`src/rtl/fp_scale_unit.sv`:
```
// -----------------------------------------------------------------------------
// fp_scale_unit
//
// Pipelined IEEE-754 power-of-two scaler. Computes a * 2^+k (operation 7) or
// a * 2^-k (operation 8) by exponent arithmetic only. Two register stages with
// valid/ready handshakes on both sides: one op per cycle, stalls propagate
// backwards from out_ready.
//
// Optional feature macro: FP_SCALE_DENORM_EN
//   defined   : subnormal inputs are normalised (leading-zero count) and
//               results with E <= 0 are produced as truncated subnormals.
//   undefined : subnormal inputs are treated as signed zero, and results with
//               E <= 0 flush to signed zero. No leading-zero logic is built.
//
// Ports
//   clk        in   clock, all state on rising edge
//   rst        in   synchronous active-high reset
//   a          in   operand {sign, exp, man}
//   operation  in   4-bit op code: 7 = left scale, 8 = right scale
//   shamt      in   unsigned scale amount k
//   in_valid   in   operand valid
//   in_ready   out  operand accepted this cycle when in_valid is high
//   result     out  scaled value
//   overflow   out  result saturated to +/-inf
//   underflow  out  result subnormal or zero from a nonzero finite input
//   out_valid  out  result and flags valid
//   out_ready  in   consumer accepts result
// -----------------------------------------------------------------------------
module fp_scale_unit #(
   parameter int EXP_W   = 8,
   parameter int MAN_W   = 23,
   parameter int SHAMT_W = 8
) (
   input  logic                   clk,
   input  logic                   rst,
   input  logic [EXP_W+MAN_W:0]   a,
   input  logic [3:0]             operation,
   input  logic [SHAMT_W-1:0]     shamt,
   input  logic                   in_valid,
   output logic                   in_ready,
   output logic [EXP_W+MAN_W:0]   result,
   output logic                   overflow,
   output logic                   underflow,
   output logic                   out_valid,
   input  logic                   out_ready
);

   localparam int W  = 1 + EXP_W + MAN_W;
   // Effective exponent width: wide enough that exp +/- k never wraps.
   localparam int EW = EXP_W + SHAMT_W + 2;

   localparam logic [3:0] OP_LSCALE = 4'd7;
   localparam logic [3:0] OP_RSCALE = 4'd8;

   localparam logic signed [EW-1:0] E_ZERO = {EW{1'b0}};
   localparam logic signed [EW-1:0] E_MAX  = EW'((1 << EXP_W) - 1);

`ifdef FP_SCALE_DENORM_EN
   localparam int LZ_W = $clog2(MAN_W + 1);
   localparam logic signed [EW-1:0] E_ONE  = {{(EW-1){1'b0}}, 1'b1};
   localparam logic signed [EW-1:0] SH_LIM = EW'(MAN_W + 1);
`endif

   typedef enum logic [1:0] {
      CLS_ZERO    = 2'd0,
      CLS_SUB     = 2'd1,
      CLS_NORM    = 2'd2,
      CLS_SPECIAL = 2'd3
   } cls_e;

   // Operand classification. Without denormal support a subnormal is simply
   // reported as zero so that stage 2 emits a signed zero for it.
   function automatic cls_e classify(input logic [EXP_W-1:0] e,
                                     input logic [MAN_W-1:0] m);
      cls_e c;
      if (e == {EXP_W{1'b1}}) begin
         c = CLS_SPECIAL;
      end else if (e != {EXP_W{1'b0}}) begin
         c = CLS_NORM;
      end else if (m == {MAN_W{1'b0}}) begin
         c = CLS_ZERO;
      end else begin
`ifdef FP_SCALE_DENORM_EN
         c = CLS_SUB;
`else
         c = CLS_ZERO;
`endif
      end
      return c;
   endfunction

`ifdef FP_SCALE_DENORM_EN
   // Leading-zero count of the stored mantissa; the highest set bit wins.
   function automatic logic [LZ_W-1:0] lead_zeros(input logic [MAN_W-1:0] m);
      logic [LZ_W-1:0] n;
      n = LZ_W'(MAN_W);
      for (int i = 0; i < MAN_W; i++) begin
         n = m[i] ? LZ_W'(MAN_W - 1 - i) : n;
      end
      return n;
   endfunction
`endif

   // Stage 1 state
   logic               s1_valid_q, s1_valid_d;
   logic               s1_sign_q,  s1_sign_d;
   logic [EXP_W-1:0]   s1_exp_q,   s1_exp_d;
   logic [MAN_W-1:0]   s1_man_q,   s1_man_d;
   logic               s1_right_q, s1_right_d;
   logic [SHAMT_W-1:0] s1_k_q,     s1_k_d;
   cls_e               s1_cls_q,   s1_cls_d;
`ifdef FP_SCALE_DENORM_EN
   logic [LZ_W-1:0]    s1_lz_q,    s1_lz_d;
`endif

   // Stage 2 (output) state
   logic               out_valid_q, out_valid_d;
   logic [W-1:0]       result_q,    result_d;
   logic               overflow_q,  overflow_d;
   logic               underflow_q, underflow_d;

   // Stage 2 combinational datapath
   logic               enable_s;
   logic               op_ok_s;
   logic signed [EW-1:0] k_ext_s;
   logic signed [EW-1:0] base_s;
   logic signed [EW-1:0] e_s;
   logic [MAN_W-1:0]   nman_s;
   logic [W-1:0]       scaled_s;
   logic               ovf_s;
   logic               unf_s;
`ifdef FP_SCALE_DENORM_EN
   logic [LZ_W-1:0]    sub_shift_s;
   logic signed [EW-1:0] sh_s;
   logic [MAN_W-1:0]   frac_s;
`endif

   // The whole pipeline moves together unless a presented result is refused.
   assign enable_s  = !out_valid_q || out_ready;
   assign in_ready  = enable_s;
   assign op_ok_s   = (operation == OP_LSCALE) || (operation == OP_RSCALE);

   assign out_valid = out_valid_q;
   assign result    = result_q;
   assign overflow  = overflow_q;
   assign underflow = underflow_q;

   // Stage 1 next state: capture and classify the operand when advancing.
   always_comb begin
      s1_valid_d = s1_valid_q;
      s1_sign_d  = s1_sign_q;
      s1_exp_d   = s1_exp_q;
      s1_man_d   = s1_man_q;
      s1_right_d = s1_right_q;
      s1_k_d     = s1_k_q;
      s1_cls_d   = s1_cls_q;
`ifdef FP_SCALE_DENORM_EN
      s1_lz_d    = s1_lz_q;
`endif
      if (enable_s) begin
         // Unsupported op codes are consumed but never become valid.
         s1_valid_d = in_valid && op_ok_s;
         s1_sign_d  = a[W-1];
         s1_exp_d   = a[W-2:MAN_W];
         s1_man_d   = a[MAN_W-1:0];
         s1_right_d = (operation == OP_RSCALE);
         s1_k_d     = shamt;
         s1_cls_d   = classify(a[W-2:MAN_W], a[MAN_W-1:0]);
`ifdef FP_SCALE_DENORM_EN
         s1_lz_d    = lead_zeros(a[MAN_W-1:0]);
`endif
      end else begin
         s1_valid_d = s1_valid_q;
      end
   end

   // Effective exponent and normalised mantissa of the stage-1 operand.
   always_comb begin
      k_ext_s = {{(EW-SHAMT_W){1'b0}}, s1_k_q};
`ifdef FP_SCALE_DENORM_EN
      sub_shift_s = s1_lz_q + {{(LZ_W-1){1'b0}}, 1'b1};
      if (s1_cls_q == CLS_SUB) begin
         // Leading one moves to the hidden position; exponent becomes -lz.
         base_s = E_ZERO - $signed({{(EW-LZ_W){1'b0}}, s1_lz_q});
         nman_s = s1_man_q << sub_shift_s;
      end else begin
         base_s = $signed({{(EW-EXP_W){1'b0}}, s1_exp_q});
         nman_s = s1_man_q;
      end
`else
      base_s = $signed({{(EW-EXP_W){1'b0}}, s1_exp_q});
      nman_s = s1_man_q;
`endif
      if (s1_right_q) begin
         e_s = base_s - k_ext_s;
      end else begin
         e_s = base_s + k_ext_s;
      end
   end

   // Result selection: specials, zeros, overflow, normal range, underflow.
   always_comb begin
      scaled_s = {W{1'b0}};
      ovf_s    = 1'b0;
      unf_s    = 1'b0;
`ifdef FP_SCALE_DENORM_EN
      sh_s     = E_ONE - e_s;
      frac_s   = {MAN_W{1'b0}};
`endif
      case (s1_cls_q)
         CLS_SPECIAL: begin
            scaled_s = {s1_sign_q, s1_exp_q, s1_man_q};
         end
         CLS_ZERO: begin
            scaled_s = {s1_sign_q, {EXP_W{1'b0}}, {MAN_W{1'b0}}};
         end
         CLS_NORM, CLS_SUB: begin
            if (e_s >= E_MAX) begin
               scaled_s = {s1_sign_q, {EXP_W{1'b1}}, {MAN_W{1'b0}}};
               ovf_s    = 1'b1;
            end else if (e_s > E_ZERO) begin
               scaled_s = {s1_sign_q, e_s[EXP_W-1:0], nman_s};
            end else begin
               unf_s = 1'b1;
`ifdef FP_SCALE_DENORM_EN
               // Denormalise by 1-E with truncation; large shifts give zero.
               if (sh_s >= SH_LIM) begin
                  frac_s = {MAN_W{1'b0}};
               end else begin
                  frac_s = MAN_W'({1'b1, nman_s} >> sh_s[LZ_W-1:0]);
               end
               scaled_s = {s1_sign_q, {EXP_W{1'b0}}, frac_s};
`else
               scaled_s = {s1_sign_q, {EXP_W{1'b0}}, {MAN_W{1'b0}}};
`endif
            end
         end
         default: begin
            scaled_s = {W{1'b0}};
         end
      endcase
   end

   // Stage 2 next state: results and flags are zero whenever nothing is shown.
   always_comb begin
      out_valid_d = out_valid_q;
      result_d    = result_q;
      overflow_d  = overflow_q;
      underflow_d = underflow_q;
      if (enable_s) begin
         out_valid_d = s1_valid_q;
         if (s1_valid_q) begin
            result_d    = scaled_s;
            overflow_d  = ovf_s;
            underflow_d = unf_s;
         end else begin
            result_d    = {W{1'b0}};
            overflow_d  = 1'b0;
            underflow_d = 1'b0;
         end
      end else begin
         out_valid_d = out_valid_q;
      end
   end

   // Pipeline registers with synchronous reset discarding in-flight ops.
   always_ff @(posedge clk) begin
      if (rst) begin
         s1_valid_q  <= 1'b0;
         s1_sign_q   <= 1'b0;
         s1_exp_q    <= {EXP_W{1'b0}};
         s1_man_q    <= {MAN_W{1'b0}};
         s1_right_q  <= 1'b0;
         s1_k_q      <= {SHAMT_W{1'b0}};
         s1_cls_q    <= CLS_ZERO;
`ifdef FP_SCALE_DENORM_EN
         s1_lz_q     <= {LZ_W{1'b0}};
`endif
         out_valid_q <= 1'b0;
         result_q    <= {W{1'b0}};
         overflow_q  <= 1'b0;
         underflow_q <= 1'b0;
      end else begin
         s1_valid_q  <= s1_valid_d;
         s1_sign_q   <= s1_sign_d;
         s1_exp_q    <= s1_exp_d;
         s1_man_q    <= s1_man_d;
         s1_right_q  <= s1_right_d;
         s1_k_q      <= s1_k_d;
         s1_cls_q    <= s1_cls_d;
`ifdef FP_SCALE_DENORM_EN
         s1_lz_q     <= s1_lz_d;
`endif
         out_valid_q <= out_valid_d;
         result_q    <= result_d;
         overflow_q  <= overflow_d;
         underflow_q <= underflow_d;
      end
   end

endmodule

```
`config.mk`:
```
export PLATFORM = asap7
export DESIGN_NAME = fp_scale_unit
export DESIGN_NICKNAME = d
export VERILOG_FILES = /design/src/rtl/fp_scale_unit.sv
export SDC_FILE = /design/constraint.sdc
export NUM_CORES = 1
export LEC_CHECK = 0
export BUFFER_PORTS_ARGS = -buffer_cell BUFx2_ASAP7_75t_R
export CAP_MARGIN = 0
export CELL_PAD_IN_SITES_DETAIL_PLACEMENT = 1
export CELL_PAD_IN_SITES_GLOBAL_PLACEMENT = 2
export CORE_UTILIZATION = 37
export CORNER = BC
export CTS_CLUSTER_SIZE = 28
export DETAILED_ROUTE_END_ITERATION = 12
export HOLD_SLACK_MARGIN = 10.0
export PLACE_DENSITY = 0.88
export SYNTH_ARGS = -nofsm -noshare
export SYNTH_HDL_FRONTEND = slang
export SYNTH_SLANG_ARGS = --single-unit
```
`constraint.sdc`:
```
# times in ps, capacitances in fF
create_clock -name clk -period 370 [get_ports clk]
set_input_delay 37 -clock clk [delete_from_list [all_inputs] [get_ports clk]]
set_output_delay 37 -clock clk [all_outputs]
set_load 0.5 [all_outputs]
```
After elaboration in Yosys (flattened, before gate mapping)
Index checks and enable logic that the tools add are counted.
{"block": "totals", "reg_bits": 79, "input_bits": 48, "out_inout_bits": 36, "elab_cells": 42}
{"block": "op_classes", "addsub": 2, "n_lt_le_gt_ge": 2, "eq_ne": 6, "n_mux": 14, "n_reduce_logical": 7}
{"operator": "$pmux W32 S3", "count": 1}
{"operator": "$mux W31", "count": 2}
{"operator": "$mux W32", "count": 1}
{"operator": "$ge A18 B9 Y1 const B", "count": 1}
{"operator": "$gt A18 B1 Y1 const B", "count": 1}
{"operator": "$mux W18", "count": 1}
{"operator": "$add A8 B8 Y9", "count": 1}
{"operator": "$sub A8 B8 Y9", "count": 1}
{"operator": "$eq A8 B8 Y1 const B", "count": 1}
{"operator": "$reduce_bool A8 Y1", "count": 1}
{"operator": "$mux W1", "count": 7}
{"operator": "$eq A2 B2 Y1 const B", "count": 2}
{"operator": "$eq A4 B3 Y1 const B", "count": 1}
{"operator": "$eq A4 B4 Y1 const B", "count": 1}
{"operator": "$mux W2", "count": 2}
{"operator": "$eq A2 B1 Y1 const B", "count": 1}
{"operator": "$logic_not A2 Y1", "count": 1}
{"operator": "$logic_or A1 B1 Y1", "count": 2}
{"operator": "$reduce_or A2 Y1", "count": 1}
{"operator": "$logic_and A1 B1 Y1", "count": 1}
{"operator": "$logic_not A1 Y1", "count": 1}

Depth between registers and ports, before layout
Gate-level depths: netlist (run 1).
{"block": "logic_depth", "word_depth": 7, "depth_mapped": 13, "mapped_depth_nobuf": 11}

Worst setup path before layout (run 1)
No wires, ideal clock.
{"block": "synth_timing", "kind": "reg-to-reg", "from": "reg s1_k_q[1]", "to": "reg result_q[10], in the netlist result[10]", "setup_time_ps": 10.1, "arrival_ps": 300.5, "required_ps": 359.9, "slack_ps": 59.4, "path_stages_with_launch": 14, "path_buffers": 2, "synth_period_minus_slack_ps": 310.6, "cell_sequence": "DFFHQNx1 BUFx3 INVx1 FAx1 MAJx2 OA21x2 OA211x2 AO221x1 AO211x2 OR5x1 OR2x2 AND5x2 BUFx6f OA211x2"}
{"block": "synth_via", "elab_chain_len": 7, "elab_cells_between_ends": 9, "cone_classes": "2 x add/sub; 2 x order compare; 5 x mux"}
{"element": "start: declaration", "line_no": "110", "source": "logic [SHAMT_W-1:0] s1_k_q, s1_k_d;"}
{"element": "start signal: assignment", "line_no": "274", "source": "s1_k_q <= {SHAMT_W{1'b0}};"}
{"element": "start signal: assignment", "line_no": "289", "source": "s1_k_q <= s1_k_d;"}
{"element": "$add A8 B8 Y9 or $sub A8 B8 Y9 (tied branches)", "line_no": "197, 195"}
{"element": "$mux W18 (*)", "line_no": "194", "source": "if (s1_right_q) begin"}
{"element": "$gt A18 B1 Y1", "line_no": "221", "source": "end else if (e_s > E_ZERO) begin"}
{"element": "$mux W31", "line_no": "221"}
{"element": "$mux W31 (*)", "line_no": "218", "source": "if (e_s >= E_MAX) begin"}
{"element": "$pmux W32 S3 (*)", "line_no": "210", "source": "case (s1_cls_q)"}
{"element": "$mux W32 (*)", "line_no": "252", "source": "if (s1_valid_q) begin"}
{"element": "end signal: assignment", "line_no": "280", "source": "result_q <= {W{1'b0}};"}
{"element": "end signal: assignment", "line_no": "295", "source": "result_q <= result_d;"}
{"element": "end: declaration", "line_no": "118", "source": "logic [W-1:0] result_q, result_d;"}
Mark *: on every way between the ends. The rest lies on a longest branch, timed or not. The select of a mux whose other input is x is not followed.
A chain may end at the register's enable or synchronous reset.

Worst setup path after layout (run 1)
{"block": "layout_timing", "from": "reg s1_exp_q[1]", "to": "reg result_q[4], in the netlist result[4]"}
{"block": "layout_via", "elab_chain_len": 7, "elab_cells_between_ends": 9, "cone_classes": "2 x add/sub; 2 x order compare; 5 x mux"}
{"element": "start: declaration", "line_no": "107", "source": "logic [EXP_W-1:0] s1_exp_q, s1_exp_d;"}
{"element": "start signal: assignment", "line_no": "271", "source": "s1_exp_q <= {EXP_W{1'b0}};"}
{"element": "start signal: assignment", "line_no": "286", "source": "s1_exp_q <= s1_exp_d;"}
{"element": "$add A8 B8 Y9 or $sub A8 B8 Y9 (tied branches)", "line_no": "197, 195"}
{"element": "$mux W18 (*)", "line_no": "194"}
{"element": "$gt A18 B1 Y1", "line_no": "221"}
{"element": "$mux W31", "line_no": "221"}
{"element": "$mux W31 (*)", "line_no": "218"}
{"element": "$pmux W32 S3 (*)", "line_no": "210"}
{"element": "$mux W32 (*)", "line_no": "252"}
Marked as above.

==> results of run 1 <==
flip-flops by register name, summed over array words and instances (netlist names):
name / flops
overflow: 1
result: 32
s1_valid_q: 1
s1_sign_q: 1
underflow: 1
nman_s: 23
s1_cls_q: 2
s1_exp_q: 8
s1_k_q: 8
s1_right_q: 1
out_valid: 1
cells in the final DEF (no fill, tap or decap), types with 2 or more instances in the layout:
cell,netlist,final
AND2x2,16,16
OA31x2,3,3
DFFHQNx1,79,79
AO221x1,6,6
AOI221x1,3,3
AND3x1,2,2
XNOR2x1,4,4
XNOR2x2,8,8
BUFx3,2,6
OA211x2,69,69
AND4x1,4,4
OR4x1,3,3
NAND2x1,33,33
AOI211x1,5,5
AO211x2,3,3
BUFx2,26,112
XOR2x2,2,2
BUFx4f,0,2
OR2x4,3,3
BUFx4,0,9
AO21x1,11,11
OA21x2,15,15
OR2x2,24,24
NOR2x1,8,7
INVx1,56,55
AO22x1,5,5
BUFx12,0,2
OA22x2,8,8
INVx3,1,2
MAJx2,5,5
OR3x1,7,7
AO32x1,4,4
OAI21x1,43,43
worst max-delay path, stage by stage, from the launching register on:
cell	delay, ps
DFFHQNx1	54
INVx3	18
FAx1	20
MAJx2	24
OA21x2	21
OA211x2	24
AO221x1	25
AO211x2	18
OR5x1	34
OR2x2	22
AND5x2	35
OA211x2	30
cells by family after synthesis:
family	Yosys count	share of synthesized area, %
buffers and inverters	93	9.07
DFF	79	36.3
and+or+nand+nor	104	15.1
adders and majority gates	6	1.35
AOI/OAI and AO/OA	178	34.6
xor gates and xnor gates	14	3.63
power groups by stage:
| stage | logic, mW | clock network (mW) | registers (mW) |
|---|---|---|---|
| 3_3_place_gp | 0.103 | 0 | 0.353 |
| 2_1_floorplan | 0.0885 | 0 | 0.349 |
| 6_report | 0.111 | 0.265 | 0.342 |
| 5_1_grt | 0.116 | 0.278 | 0.342 |
| 4_1_cts | 0.111 | 0.269 | 0.342 |
| 3_5_place_dp | 0.103 | 0 | 0.353 |
cell type report:
cell class / instances / share of cell area [%]
Inverter: 57 / 3.42
Multi-Input combinational cell: 302 / 46.9
Clock inverter: 2 / 0.236
Timing Repair Buffer: 119 / 11.9
Tap cell: 96 / 3.77
Clock buffer: 14 / 2.77
Sequential cell: 79 / 31.0
through the flow:
step,hold slack [ps],utilization (%)
after floorplan,39.0,-
after global placement,40.9,41.3
after detailed placement,40.6,41.3
after CTS,10.5,43.8
after global routing,10.3,43.8
final,12.7,43.8
layer usage:
| layer | wire [um] | vias up |
|---|---|---|
| M1 | - | 1852 |
| M2 | 553 | 2589 |
| M3 | 709 | 249 |
| M4 | 108 | 63 |
| M5 | 56 | 0 |
| M6 | 0 | 0 |
| M7 | 0 | - |
worst paths after layout:
kind,endpoint,slack [ps],depth (start not counted)
setup / recovery,result[4]$_SDFFE_PP0P_,37,11
hold / removal,s1_right_q$_SDFFE_PP0P_,13,2
setup reg to reg,result[4]$_SDFFE_PP0P_,37,11
hold reg to reg,overflow$_SDFFE_PP0P_,41,1
==> run_results.csv, run 1 <==
group,metric,value,unit
die,dieArea,228,um2
sta,setup-tns-final,0,ps
global_route,m3_usage,15.8,%
sta,rsz0062_at_grt,"no",
route,drc_errors,0,
synthesis,synth.most_common_cell,"DFFHQNx1",
global_route,groute.usage.overall,7.85,%
synthesis,ys_seq_elements,79,
power,intPower,539,uW
power,switchingPower,179,uW
synthesis,postSynthCellCount,474,
power,p_comb_share,15.5,%
clock_network,cts_tree,"done",
synthesis,syn-num-nets,523,
sta,setup_viol,0,
global_route,grt_start_max_net_pins,67,
placement,post-dp-hpwl,1030,um
clock_network,cts-resized-gates,0,
die,chipWidth,15.1,um
layout,diodes,0,
route,dr.pass1.iters,4,
layout,regArea,23.0,um2
sta,clock.fmax,3.00,GHz
sta,min_period,333,ps
layout,fill_cells,1073,
global_route,first_global_vias,4623,
layout,nNetsFinal,617,
min_path,min-delay-start,"rst",
placement,dp_cells,624,
layout,syn_to_final_growth,16.8,%
route,route.vias.total,4753,
synthesis,syn-cell-area,63.5,um2
die,ioPinCount,84,
critical_path,crit_start,"s1_exp_q[1]$_SDFFE_PP0P_",
global_route,grt_pass1_wl,2300,um
critical_path,critical_path_arrival,380,ps
die,die_y,15.1,um
layout,multi_input_area,34.8,um2
sta,max_slew_margin,48.7,%
placement,pre_cts_slack,38.8,ps
job,cap_violations,0,
layout,drive_gt1_share,52.0,%
synthesis,synth_area_leader_cell,"DFFHQNx1",
die,coreArea,169,um2
synthesis,yosysWarnings,1,
synthesis,synth_top_area_share,36.3,%
power,power,718,uW
clock_network,postCtsHoldBufs,28,
power,power.density,9680,mW/mm2
critical_path,endpoint_kind,"flip-flop",
global_route,grtUsagem2,17.1,%
route,finalWirelength,1430,um
synthesis,ys_async_sr_fraction,0,%
clock_network,path_clk_slew,20,ps
synthesis,yosys-top-cells-count,"DFFHQNx1 (79), OA211x2 (69), INVx1 (56)",
critical_path,critical_path_peak_fanout,21,
critical_path,worst_setup_path_start_kind,"flip-flop",
placement,io_buffers,83,
sta,finalHoldViolations,0,
layout,fin_cells,669,
placement,place_congestion,0.573,
synthesis,synth.distinct_cells,39,
die,rows,48,
sta,post-route-period-util,90.1,%
clock_network,cts_inserted_buffers,9,
power,seqPwrFrac,47.6,%
global_route,grt_overflow,0,
clock_network,cts-root-buf,"BUFx4",
synthesis,synth.avg_cell_area,0.134,um2
synthesis,synth_flop_cell,"DFFHQNx1",
clock_network,clock_sinks,79,
critical_path,critical_path_class,"reg -> reg",
placement,dpl_cell_area,69.9,um2
route,drtAntennaViolNets,0,
sta,skew,3.11,ps
power,swShare,25.0,%
critical_path,required,416,ps
clock_network,clock_latency,48,ps
min_path,worstHoldPathType,"in -> reg",
clock_network,cts_setup_buffers,0,
layout,stdcell_area,74.2,um2
die,initial_core_util,37.5,%
route,via_per_inst,7.10,
sta,worst_pin_slew,164,ps
clock_network,cts_max_path_buffers,2,
outcome,outcome,"complete, no violations",
route,drt_iter0_markers,106,
sta,setup_ws,36.6,ps
power,power_frac_clock,37.0,%
power,cellLeakagePower,47.3,nW
synthesis,yosysSeqAreaShare,36.3,%
sta,drv_slew,0,
power,ir_worst_vdd,2.76,mV
global_route,busiest_layer,"M2",
clock_network,htree_num_levels,3,
synthesis,synthTopCellsByArea,"DFFHQNx1 (36%), OA211x2 (13%), OAI21x1 (7.9%)",
global_route,m4_usage,2.48,%
critical_path,r2r_start,"s1_exp_q[1]$_SDFFE_PP0P_",
route,wl_per_cell,2.13,um
Power figures use the tool's default switching activity.
==> run 2: changes to the inputs <==
--- a/config.mk
+++ b/config.mk
@@ -15,6 +15,7 @@
 export DETAILED_ROUTE_END_ITERATION = 12
 export HOLD_SLACK_MARGIN = 10.0
 export PLACE_DENSITY = 0.88
+export REMOVE_ABC_BUFFERS = 1
 export SYNTH_ARGS = -nofsm -noshare
 export SYNTH_HDL_FRONTEND = slang
 export SYNTH_SLANG_ARGS = --single-unit
==> run 2 against run 1 <==
Net effect:
- first-iteration DRC count fell by 25%
- non-clock buffer count is the same
- combinational power is essentially flat
- clock power shrank 22%
- count of clock-buffer cells in the layout down 3
==> run_results.csv, run 2 (synthesized netlist as in run 1, its figures left out) <==
group,metric,value,unit
critical_path,cp_cell_sequence,"INVx3, FAx1, MAJx2, OA21x2, OA21x2, AO221x1, AND4x1, AND5x1, NAND2x1, AND5x2, OA211x2",
critical_path,critical_path_peak_fanout,21,
layout,largest_reg_flops,32,
power,cellLeakagePower,46.7,nW
clock_network,clock_sinks,79,
critical_path,r2r-end,"result[22]$_SDFFE_PP0P_",
die,chipWidth,15.1,um
critical_path,required,417,ps
sta,min_period,332,ps
placement,dp_cells,623,
clock_network,path_clk_slew,22,ps
layout,stdcell_area,73.9,um2
min_path,worstHoldPathType,"in -> reg",
sta,finalHoldViolations,0,
critical_path,r2r_slack,38,ps
layout,syn_to_final_growth,16.4,%
power,ir_worst_vdd,2.89,mV
global_route,grt_overflow,0,
die,rows,48,
critical_path,critPathTopFamily,"simple AND/OR/NAND/NOR gates",
critical_path,critical_path_buf_inv_count,1,
route,drt_iter0_markers,80,
sta,drv_slew,0,
layout,mostFrequentLayoutCells,"BUFx2 (113), DFFHQNx1 (79), OA211x2 (69), INVx1 (55), OAI21x1 (43)",
power,swShare,28.2,%
power,switchingPower,186,uW
route,via_per_inst,6.96,
sta,setup_viol,0,
critical_path,critPathSlowestCell,"DFFHQNx1",
power,intPower,473,uW
clock_network,postCtsHoldBufs,30,
power,power.density,8910,mW/mm2
route,drc_errors,0,
clock_network,cts_tree,"done",
sta,worst_pin_slew,151,ps
outcome,outcome,"complete, no violations",
sta,skew,3.65,ps
placement,dpl_cell_area,69.9,um2
layout,nNetsFinal,617,
global_route,groute.usage.overall,7.31,%
route,drtAntennaViolNets,0,
clock_network,cts-resized-gates,0,
clock_network,clock_latency,50,ps
route,dr.pass1.iters,4,
route,route.vias.total,4654,
critical_path,endpoint_kind,"flip-flop",
placement,io_buffers,83,
critical_path,cpMostUsedCell,"OA21x2",
layout,diodes,0,
die,ioPinCount,84,
critical_path,rr_worst_depth,11,
critical_path,worst_setup_path_start_kind,"flip-flop",
critical_path,critical_path_arrival,379,ps
global_route,grt_start_max_net_pins,87,
placement,post-dp-hpwl,947,um
power,seqPwrFrac,51.7,%
sta,rsz0062_at_grt,"no",
placement,place_congestion,0.569,
critical_path,critical_path_class,"reg -> reg",
clock_network,cts_inserted_buffers,9,
layout,final_common_cell,"BUFx2",
clock_network,htree_num_levels,3,
min_path,hold_depth,3,
layout,drive_gt1_share,52.0,%
min_path,hold_end,"nman_s[14]$_SDFFE_PP0P_",
clock_network,cts-root-buf,"BUFx4",
die,initial_core_util,37.5,%
die,coreArea,169,um2
global_route,grt_pass1_wl,2190,um
sta,max_slew_margin,52.8,%
clock_network,cts_setup_buffers,0,
power,p_comb_share,16.8,%
power,power_frac_clock,31.5,%
sta,post-route-period-util,89.7,%
global_route,first_global_vias,4557,
layout,fin_cells,669,
die,dieArea,228,um2
route,finalWirelength,1340,um
die,die_y,15.1,um
route,wl_per_cell,2.01,um
sta,hold_slack,17.2,ps
job,cap_violations,0,
clock_network,cts_max_path_buffers,2,
layout,fill_cells,1078,
min_path,min-delay-start,"a[14]",
critical_path,cpPeakStageDelay,54,ps
critical_path,r2r_start,"s1_exp_q[1]$_SDFFE_PP0P_",
sta,clock.fmax,3.01,GHz
[run 2: worst max path at each step]
| stage | start | endpoint | slack, ps | cells past startpoint |
|---|---|---|---|---|
| 2_1_floorplan | out_valid$_SDFFE_PP0P_ | s1_valid_q$_SDFFE_PP0P_ | -259 | 5 |
| 3_3_place_gp | s1_exp_q[1]$_SDFFE_PP0P_ | result[22]$_SDFFE_PP0P_ | 45 | 11 |
| 3_5_place_dp | s1_exp_q[1]$_SDFFE_PP0P_ | result[20]$_SDFFE_PP0P_ | 38 | 11 |
| 4_1_cts | s1_exp_q[1]$_SDFFE_PP0P_ | result[20]$_SDFFE_PP0P_ | 41 | 11 |
| 5_1_grt | s1_exp_q[1]$_SDFFE_PP0P_ | result[20]$_SDFFE_PP0P_ | 28 | 11 |
| 6_report | s1_exp_q[1]$_SDFFE_PP0P_ | result[22]$_SDFFE_PP0P_ | 38 | 11 |
[run 2: routing by layer]
| metal | global-route usage, % | routed length (um) | part of all wire [%] | up-vias |
|---|---|---|---|---|
| M4 | 3.03 | 99 | 7.4 | 47 |
| M5 | 2.15 | 49 | 3.6 | 0 |
| M2 | 15.7 | 541 | 40 | 2552 |
| M7 | 0 | 0 | 0 | - |
| M1 | - | - | - | 1852 |
| M3 | 14.6 | 654 | 49 | 203 |
| M6 | 0 | 0 | 0 | 0 |
[run 2: tightest hold or removal path: stages]
cell and delay [ps]:
BUFx2 10, BUFx2 12, OA211x2 21
[run 2: through the flow]
step           setup TNS, ps  power (mW)  utilization (%)  setup slack [ps]
3_3_place_gp               0       0.455             41.3              45.1
3_5_place_dp               0       0.456             41.3              38.3
6_report                   0       0.659             43.7              38.1
2_1_floorplan         -10853       0.433                -              -259
5_1_grt                    0       0.679             43.7              27.6
4_1_cts                    0       0.664             43.7              41.3
[run 2: power by group through the flow]
stage	registers, mW	logic [mW]	clock network [mW]
after floorplan	0.352	0.0804	0
after global placement	0.353	0.102	0
after detailed placement	0.353	0.103	0
after CTS	0.341	0.110	0.213
after global routing	0.342	0.115	0.223
final	0.341	0.111	0.208
[run 2: area by class of cell]
class | count | area, um2 | area share (%)
clock inverter | 5 | 0.685 | 0.927
inverter | 57 | 2.54 | 3.43
tap | 96 | 2.80 | 3.79
multi-input combinational | 302 | 34.8 | 47.1
timing repair buffer | 119 | 8.94 | 12.1
clock buffer | 11 | 1.15 | 1.56
sequential | 79 | 23.0 | 31.2
==> run 3: changes to the inputs <==
--- a/config.mk
+++ b/config.mk
@@ -9,6 +9,7 @@
 export CAP_MARGIN = 0
 export CELL_PAD_IN_SITES_DETAIL_PLACEMENT = 1
 export CELL_PAD_IN_SITES_GLOBAL_PLACEMENT = 2
+export CORE_ASPECT_RATIO = 0.9
 export CORE_UTILIZATION = 37
 export CORNER = BC
 export CTS_CLUSTER_SIZE = 28
==> run 3 against run 2 <==
Net effect:
- total power is 16% higher
- global-route usage is 0.23 points higher
- non-clock buffer count is 1 higher
- flip-flop and latch count stayed put
- design area is 1.6% higher
- core utilization is 1.3 points higher
- register-to-register slack hardly changed
- critical endpoint is now result[20]$_SDFFE_PP0P_
- largest cell class unchanged
==> run_results.csv, run 3 (synthesized netlist as in run 1, its figures left out) <==
group,metric,value,unit
outcome,outcome,"complete, no violations",
layout,diodes,0,
job,cap_violations,0,
sta,min_period,333,ps
global_route,grt_pass1_wl,2230,um
critical_path,worst_setup_path_start_kind,"flip-flop",
global_route,groute.usage.overall,7.54,%
power,cellLeakagePower,48.0,nW
sta,worst_pin_slew,134,ps
route,highest_layer,"M5",
die,die_y,14.4,um
route,wl_m3,649,um
route,wl_per_cell,2.06,um
placement,post-dp-hpwl,954,um
critical_path,critical_path_class,"reg -> reg",
layout,fill_cells,1025,
sta,finalHoldViolations,0,
global_route,grt_overflow,0,
critical_path,critical_path_arrival,382,ps
die,ioPinCount,84,
clock_network,path_clk_slew,21,ps
clock_network,cts_max_path_buffers,2,
die,initial_core_util,38.0,%
sta,clock.fmax,3.01,GHz
critical_path,critical_path_peak_fanout,21,
power,power.density,10200,mW/mm2
power,ir_worst_vdd,3.68,mV
route,dr_wl_m4,110,um
sta,setup-tns-final,0,ps
placement,place_congestion,0.556,
clock_network,cts-resized-gates,0,
layout,multi_input_area,34.8,um2
sta,max_slew_margin,58.3,%
power,power,766,uW
route,drc_errors,0,
clock_network,htree_num_levels,3,
die,chipWidth,15.8,um
sta,drv_slew,0,
clock_network,clock_latency,50,ps
layout,mostFrequentLayoutCells,"BUFx2 (113), DFFHQNx1 (79), OA211x2 (69), INVx1 (55), OAI21x1 (43)",
route,drt_iter0_markers,111,
global_route,first_global_vias,4517,
sta,rsz0062_at_grt,"no",
sta,setup_viol,0,
critical_path,endpoint_kind,"flip-flop",
die,coreArea,167,um2
layout,nNetsFinal,618,
route,finalWirelength,1370,um
clock_network,cts_inserted_buffers,9,
global_route,grt_start_max_net_pins,86,
route,via_per_inst,7.01,
die,dieArea,228,um2
clock_network,cts_setup_buffers,0,
sta,post-route-period-util,89.9,%
layout,largest_reg_flops,32,
critical_path,required,419,ps
clock_network,clock_sinks,79,
clock_network,cts_tree,"done",
min_path,worstHoldPathType,"in -> reg",
route,route.vias.total,4654,
route,drtAntennaViolNets,0,
route,dr.pass1.iters,4,
layout,syn_to_final_growth,18.3,%
clock_network,postCtsHoldBufs,30,
placement,io_buffers,83,
layout,final_common_cell,"BUFx2",
die,rows,45,
clock_network,cts-root-buf,"BUFx4",
layout,drive_gt1_share,52.1,%
sta,hold_slack,16.8,ps
layout,regArea,23.0,um2
sta,skew,3.44,ps
route,m2_length,562,um
-- run 3: changes by cell type in the layout (fill, tap and decap cells not counted), sizes merged --
cell     change
INV          -3
BUF          +3
CKINVDC      +1
-- run 3: where the power goes --
| group | total (mW) | switching (mW) | leakage, nW | internal (mW) |
|---|---|---|---|---|
| combinational | 0.111 | 0.0466 | 32.7 | 0.0647 |
| sequential | 0.340 | 0.0128 | 12.8 | 0.328 |
| clock | 0.314 | 0.133 | 2.45 | 0.180 |
-- run 3: per-stage QoR --
step                      setup slack (ps)  std cells  utilization, %  cell area [um2]
final                                 37.3        664            44.9             75.1
after global routing                  27.2        664            44.9             75.1
after CTS                             41.1        664            44.9             75.1
after detailed placement              38.4        618            41.7             69.8
after global placement                44.8        618            41.7             69.8
after floorplan                       -259        438               -             60.3
-- run 3: critical path, cell delays in order (launching register included) --
cell and delay (ps):
DFFHQNx1 54, INVx3 15, FAx1 23, MAJx2 21, OA21x2 19, OA21x2 17
AO221x1 28, AND4x1 23, AND5x1 35, NAND2x1 14, AND5x2 38, OA211x2 32
-- run 3: layout make-up --
cell class,count,area share [%]
clock buffer,13,3.12
inverter,57,3.38
sequential,79,30.7
tap,90,3.49
clock inverter,3,1.05
multi-input combinational,302,46.3
timing repair buffer,120,12.0
-- run 3: per-layer routing --
metal | track usage [%] | vias to the layer above
M1 | - | 1855
M2 | 17.0 | 2516
M5 | 2.23 | 0
M6 | 0 | 0
M4 | 3.15 | 56
M7 | 0 | -
M3 | 14.5 | 227
-- run 3: final timing paths --
| check | start | endpoint | depth (start not counted) | slack [ps] |
|---|---|---|---|---|
| hold / removal | a[2] | nman_s[2]$_SDFFE_PP0P_ | 3 | 17 |
| hold reg to reg | result[27]$_SDFFE_PP0P_ | result[27]$_SDFFE_PP0P_ | 1 | 41 |
| setup reg to reg | s1_exp_q[1]$_SDFFE_PP0P_ | result[20]$_SDFFE_PP0P_ | 11 | 37 |
| setup / recovery | s1_exp_q[1]$_SDFFE_PP0P_ | result[20]$_SDFFE_PP0P_ | 11 | 37 |
